## config.mk

```make
export PLATFORM = ihp-sg13g2
export DESIGN_NAME = imm_extend_pipe
export DESIGN_NICKNAME = d
export VERILOG_FILES = /design/src/rtl/imm_extend_pipe.sv
export SDC_FILE = /design/constraint.sdc
export NUM_CORES = 1
export LEC_CHECK = 0
export BUFFER_PORTS_ARGS = -buffer_cell sg13g2_buf_4
export CAP_MARGIN = 20
export CORE_AREA = 25 25 193 196
export DETAILED_ROUTE_END_ITERATION = 16
export DIE_AREA = 0 0 218 221
export PLACE_DENSITY = 0.47
export RECOVER_POWER = 100
export SYNTH_ARGS = -nofsm -noshare
export SYNTH_HDL_FRONTEND = slang
export SYNTH_SLANG_ARGS = --single-unit
```

## constraint.sdc

```tcl
create_clock -name clk -period 3.1 [get_ports clk]
set_clock_uncertainty 0.1 [all_clocks]
set_input_delay 0.31 -clock clk [delete_from_list [all_inputs] [get_ports clk]]
set_output_delay 0.31 -clock clk [all_outputs]
set_load 0.005 [all_outputs]
```

## src/rtl/imm_extend_pipe.sv

```systemverilog
// Immediate extender behind a two-entry skid buffer.
// Results are extended at accept time and leave in accept order; in_ready is registered.
module imm_extend_pipe #(
    parameter int IN_WIDTH  = 16,
    parameter int OUT_WIDTH = 32,
    parameter int CNT_WIDTH = 16
) (
    input  logic                 clk,
    input  logic                 rst_n,
    input  logic                 in_valid,
    output logic                 in_ready,
    input  logic [IN_WIDTH-1:0]  in_imm,
    input  logic [1:0]           in_mode,
    output logic                 out_valid,
    input  logic                 out_ready,
    output logic [OUT_WIDTH-1:0] out_data,
    output logic [CNT_WIDTH-1:0] xfer_cnt
);

    generate
        if (OUT_WIDTH < IN_WIDTH + 2) begin : g_bad_width
            $error("imm_extend_pipe: OUT_WIDTH must be at least IN_WIDTH+2");
        end
    endgenerate

    typedef enum logic [1:0] {EMPTY, ONE, TWO} state_e;

    state_e                 state_q, state_d;
    logic [OUT_WIDTH-1:0]   main_q, main_d;
    logic [OUT_WIDTH-1:0]   skid_q, skid_d;
    logic                   in_ready_q;
    logic [CNT_WIDTH-1:0]   cnt_q;
    logic [OUT_WIDTH-1:0]   ext;
    logic [OUT_WIDTH-1:0]   sext;
    logic                   accept;
    logic                   emit;

    assign in_ready  = in_ready_q;
    assign out_valid = (state_q != EMPTY);
    assign out_data  = main_q;
    assign xfer_cnt  = cnt_q;
    assign accept    = in_valid && in_ready_q;
    assign emit      = out_valid && out_ready;

    always_comb begin
        sext = {{(OUT_WIDTH-IN_WIDTH){in_imm[IN_WIDTH-1]}}, in_imm};
        ext  = {{(OUT_WIDTH-IN_WIDTH){1'b0}}, in_imm};
        case (in_mode)
            2'b00:   ext = {{(OUT_WIDTH-IN_WIDTH){1'b0}}, in_imm};
            2'b01:   ext = sext;
            2'b10:   ext = {in_imm, {(OUT_WIDTH-IN_WIDTH){1'b0}}};
            2'b11:   ext = {sext[OUT_WIDTH-3:0], 2'b00};
            default: ext = {{(OUT_WIDTH-IN_WIDTH){1'b0}}, in_imm};
        endcase
    end

    always_comb begin
        state_d = state_q;
        main_d  = main_q;
        skid_d  = skid_q;
        case (state_q)
            EMPTY: begin
                if (accept) begin
                    main_d  = ext;
                    state_d = ONE;
                end
            end
            ONE: begin
                if (accept && !emit) begin
                    skid_d  = ext;
                    state_d = TWO;
                end else if (accept && emit) begin
                    main_d  = ext;
                end else if (emit) begin
                    state_d = EMPTY;
                end
            end
            TWO: begin
                // in_ready is low here, so only the drain path exists
                if (emit) begin
                    main_d  = skid_q;
                    state_d = ONE;
                end
            end
            default: state_d = EMPTY;
        endcase
    end

    always_ff @(posedge clk or negedge rst_n) begin
        if (!rst_n) begin
            state_q    <= EMPTY;
            main_q     <= '0;
            skid_q     <= '0;
            in_ready_q <= 1'b0;
            cnt_q      <= '0;
        end else begin
            state_q    <= state_d;
            main_q     <= main_d;
            skid_q     <= skid_d;
            in_ready_q <= (state_d != TWO);
            if (emit) cnt_q <= cnt_q + CNT_WIDTH'(1);
        end
    end

endmodule

```

# [Yosys cells after proc, flatten, opt, wreduce, memory -nomap -nowiden]
# Index checks and enable logic that the tools add are counted.
[totals] reg_bits=83 inputBits=22 output_inout_bits=50 word_cells=39
[op_classes] n_addsub=1 n_eq_ne=10 mux=12 n_reduce_logical=11
[op_table] op="$mux 32" n=4
[op_table] op="$pmux 32 s4" n=1
[op_table] op="$pmux 32 s3" n=1
[op_table] op="$add 16x1->16 const B" n=1
[op_table] op="$mux 2" n=5
[op_table] op="$ne 2x2->1 const B" n=5
[op_table] op="$eq 2x2->1 const B" n=3
[op_table] op="$pmux 2 s3" n=1
[op_table] op="$reduce_and 5->1" n=1
[op_table] op="$eq 2x1->1 const B" n=2
[op_table] op="$logic_and 1x1->1" n=4
[op_table] op="$logic_not 2->1" n=2
[op_table] op="$reduce_bool 3->1" n=1
[op_table] op="$reduce_and 2->1" n=1
[op_table] op="$reduce_bool 2->1" n=1
[op_table] op="$logic_not 1->1" n=1

# [Depth between registers and ports, before layout]
[depth] depth_word=7 mapped_depth=6 ltp_nobuf=4

# [Worst setup path before layout]
# No wires, ideal clock.
[synth_path] kind="input port to flip-flop" from="input out_ready" to="register cnt_q[11], in the netlist xfer_cnt[11]" setup_ns=0.123 arrival_ns=0.998 required_time_ns=2.877 slack_ns=1.880 stages=5 path_buffers=1 path_cell_list="buf_16 -> o21ai_1 -> nor4_2 -> nand4_1 -> xnor2_1"
[synth_via] elab_chain_len=1
[synth_lines] element="start, declared" line_no="15" text="input logic out_ready,"
[synth_lines] element="$logic_and 1x1->1" line_no="43" text="assign emit = out_valid && out_ready;"
[synth_lines] element="end signal, assigned" line_no="101" text="if (emit) cnt_q <= cnt_q + CNT_WIDTH'(1);"
[synth_lines] element="end, declared" line_no="32" text="logic [CNT_WIDTH-1:0] cnt_q;"
# No other way between the ends.
# A chain may end at the register's enable or synchronous reset.

# [Worst setup path after layout]
[layout_path] from="register state_q[1]" to="register skid_q[22]"
[layout_via] elab_chain_len=5 word_cells_on_any_way=6 cone_classes="eq/ne: 1; reduce/logical: 5"
[layout_lines] element="start, declared" line_no="28" text="state_e state_q, state_d;"
[layout_lines] element="start signal, assigned" line_no="97" text="state_q <= state_d;"
[layout_lines] element="$reduce_bool 2->1" line_no="39" text="assign out_valid = (state_q != EMPTY);"
[layout_lines] element="$logic_and 1x1->1" line_no="43"
[layout_lines] element="$logic_not 1->1" line_no="69" text="if (accept && !emit) begin"
[layout_lines] element="$logic_and 1x1->1" line_no="69"
[layout_lines] element="$reduce_and 2->1 (no source line) (*)"
[layout_lines] element="end signal, assigned" line_no="99" text="skid_q <= skid_d;"
[layout_lines] element="end, declared" line_no="30" text="logic [OUT_WIDTH-1:0] skid_q, skid_d;"
# Mark *: on every way between the ends. The rest lies on a longest branch, timed or not.

==> results.md <==
- TNS Setup: 0 ns
- Initial Utilization: 24.95%
- Num CTS Buffers: 17
- HPWL after DPL: 11,880 µm
- Skew-Pair Late Insertion Delay: 0.29 ns
- Failing checks: fanout limit
- CTS tree: done
- Die height: 221 µm
- Pin count of the biggest net entering global routing: 17
- Syn Nets: 378
- Postcts setup bufs: 0
- Initial antenna violation count: 0
- YS warnings: 1
- Unrepaired setup endpoints after global routing: no
- Arr. time, crit path: 1.86 ns
- # IOs: 72
- Pwr Density: 470.8 mW/mm²
- ANT nets after route: 0
- Core Area: 0.02786 mm²
- VDD IR max: 2788 µV
- Slew HR: 76.02%
- Setup WS pre-CTS: 1.162 ns
- Crit. End Element: register
- Commonest non-fill, non-tap cell in the layout: dfrbpq_1
- Hold crit path type: reg2reg
- Starting DRT DRC Count: 101
- First-pass GRT wire length: 22,510 µm
- Die X: 218 µm
- Final worst slack: 1.304 ns
- Final worst-path cycle share: 57.92%
- Taps Inserted: 0
- CP delay by family, top: simple AND/OR/NAND/NOR gates
- Mux share of post-synthesis cell area: 10.73%
- Routability cong.: 0.5074
- Via density: 6.046
- Kind of critical path: reg2reg
- Vias in the first global route: 3,065
- Total track usage: 4.265%
- Crit path max fanout: 8
- Final hold vios: 0
- CTS Sinks: 83
- Commonest non-fill, non-tap cells in the layout: dfrbpq_1 (83), a21oi_1 (74), nor2_1 (59)
- Post-synth top area share: 58.49%
- DRC Markers: 0
- Max Cap Viol: 0
- Worst-Margin Slew: 0.6013 ns
- Synth Cell Area: 0.006953 mm²
- Die ar.: 0.04818 mm²
- Top cells by area, synth: dfrbpq_1 (58%), mux2_1 (10%), a21oi_1 (9.5%), nor2_1 (6.2%), xnor2_1 (2.7%)
- Root Buffer: buf_8
- Leak: 1242 nW
- Finish-stage setup viols: 0
- # rows: 44
- Synthesized area per cell: 19.53 µm²
- # H-tree levels: 4
- Netlist cell types: 27
- Layout cell share with drive strength beyond 1: 8.000%
- Xor/xnor share of the synthesized area: 3.341%
- Compound-Gate Fraction of Synth Area: 12.88%
- Hold Buf Count CTS: 0
- Post-CTS sizing: 0
- Crit-path cells: nand3b_1, nor3_1, buf_1, buf_1, buf_1, nor2_1, a21oi_1
- Final Max Slew Viols: 0
- #FFs+latches synth: 83
- Fmax: 0.5569 GHz
- Area Overhead vs Synth: 26.96%
- Simple-gate share of the synthesized area: 10.83%
- Pins over their fanout limit: 1
- Critical-path top delay cell: nor3_1
- Total number of vias: 2,872
- Diode count: 0
- Max stage delay on crit path: 0.41 ns
- Global route overflow: 0
- Nets: 486
- Worst-path clk slew: 0.03 ns
- Synth area leader: dfrbpq_1
- Largest family of logic cells by synthesized area: compound AO/OA/AOI/OAI gates
- Seq/Total Area, Yosys: 58.49%
- Startpoint Class: register
- Critical Path RT: 3.17 ns
- Deepest clock path buffer count: 2
- Top_reg_cell synth: dfrbpq_1
- CP dominant cell by count: buf_1
- Drt total wl: 14,660 µm
- Synth Instances: 356
- Final min period: 1.796 ns
- Worst Path Buf+Inv: 3
- Per-cell routed wire length: 30.87 µm
- Status: complete, but fails checks
- # port buffers: 71
- Drt pass-1 iters: 4
-- routing by layer --
| layer | routed length, µm | track usage (%) | share of wire, % | vias to the layer above |
|---|---|---|---|---|
| Metal1 | - | - | - | 1529 |
| Metal2 | 7916 | 10.30 | 54 | 1324 |
| Metal3 | 6638 | 7.111 | 45 | 19 |
| Metal4 | 107 | 0 | 0.73 | 0 |
| Metal5 | 0 | 0 | 0 | - |
-- report_power, final --
group          switching [mW]  internal, mW
clock                   0.353         0.784
combinational           0.333         0.462
sequential              0.158          2.06
total                   0.844          3.31
-- layout make-up --
cell class                 instances  area [µm²]
inverter                           7       38.10
clock buffer                      17       749.3
timing repair buffer             113        1299
sequential                        83        4066
fill                            1821       19030
clock inverter                    13       70.76
multi-input combinational        242        2604
-- synth_stat cells (5+ instances only) --
cell type and count:
nor2_1 59, a22oi_1 15, buf_1 18, dfrbpq_1 83, a21oi_1 73, nand3_1 5, inv_1 7, nand2_1 9
buf_2 5, mux2_1 40, xnor2_1 13
-- cell families after synthesis --
logic type      Yosys count
xor+xnor                 16
buf+inv                  31
mux                      41
simple gates             91
flops                    83
compound gates           94
-- flip-flops by register name, summed over array words and instances (netlist names) --
register,cells
skid_q,32
in_ready,1
out_data,32
state_q,2
xfer_cnt,16
-- stage by stage --
| step | hold WS, ns | util, % | total power, mW | cells | cell area, µm² |
|---|---|---|---|---|---|
| 2_1_floorplan | 0.1680 | - | 2.636 | 356 | 6953 |
| 3_3_place_gp | 0.1808 | 28.97 | 3.122 | 445 | 8070 |
| 3_5_place_dp | 0.1751 | 28.97 | 3.135 | 445 | 8070 |
| 4_1_cts | 0.1102 | 31.91 | 4.291 | 475 | 8891 |
| 5_1_grt | 0.1747 | 31.68 | 4.366 | 475 | 8827 |
| 6_report | 0.1787 | 31.68 | 4.156 | 475 | 8827 |
-- worst paths after layout --
kind / from / slack, ns / endpoint / cells after the start
setup / recovery: state_q[1] / 1.30 / skid_q[22] / 7
hold / removal: xfer_cnt[15] / 0.18 / xfer_cnt[15] / 1
setup reg to reg: state_q[1] / 1.30 / skid_q[22] / 7
hold reg to reg: xfer_cnt[15] / 0.18 / xfer_cnt[15] / 1
max in group asynchronous: rst_n / 1.93 / out_data[28] / 4
min in group asynchronous: rst_n / 0.24 / xfer_cnt[3] / 1
(Power assumes the default switching activity.)
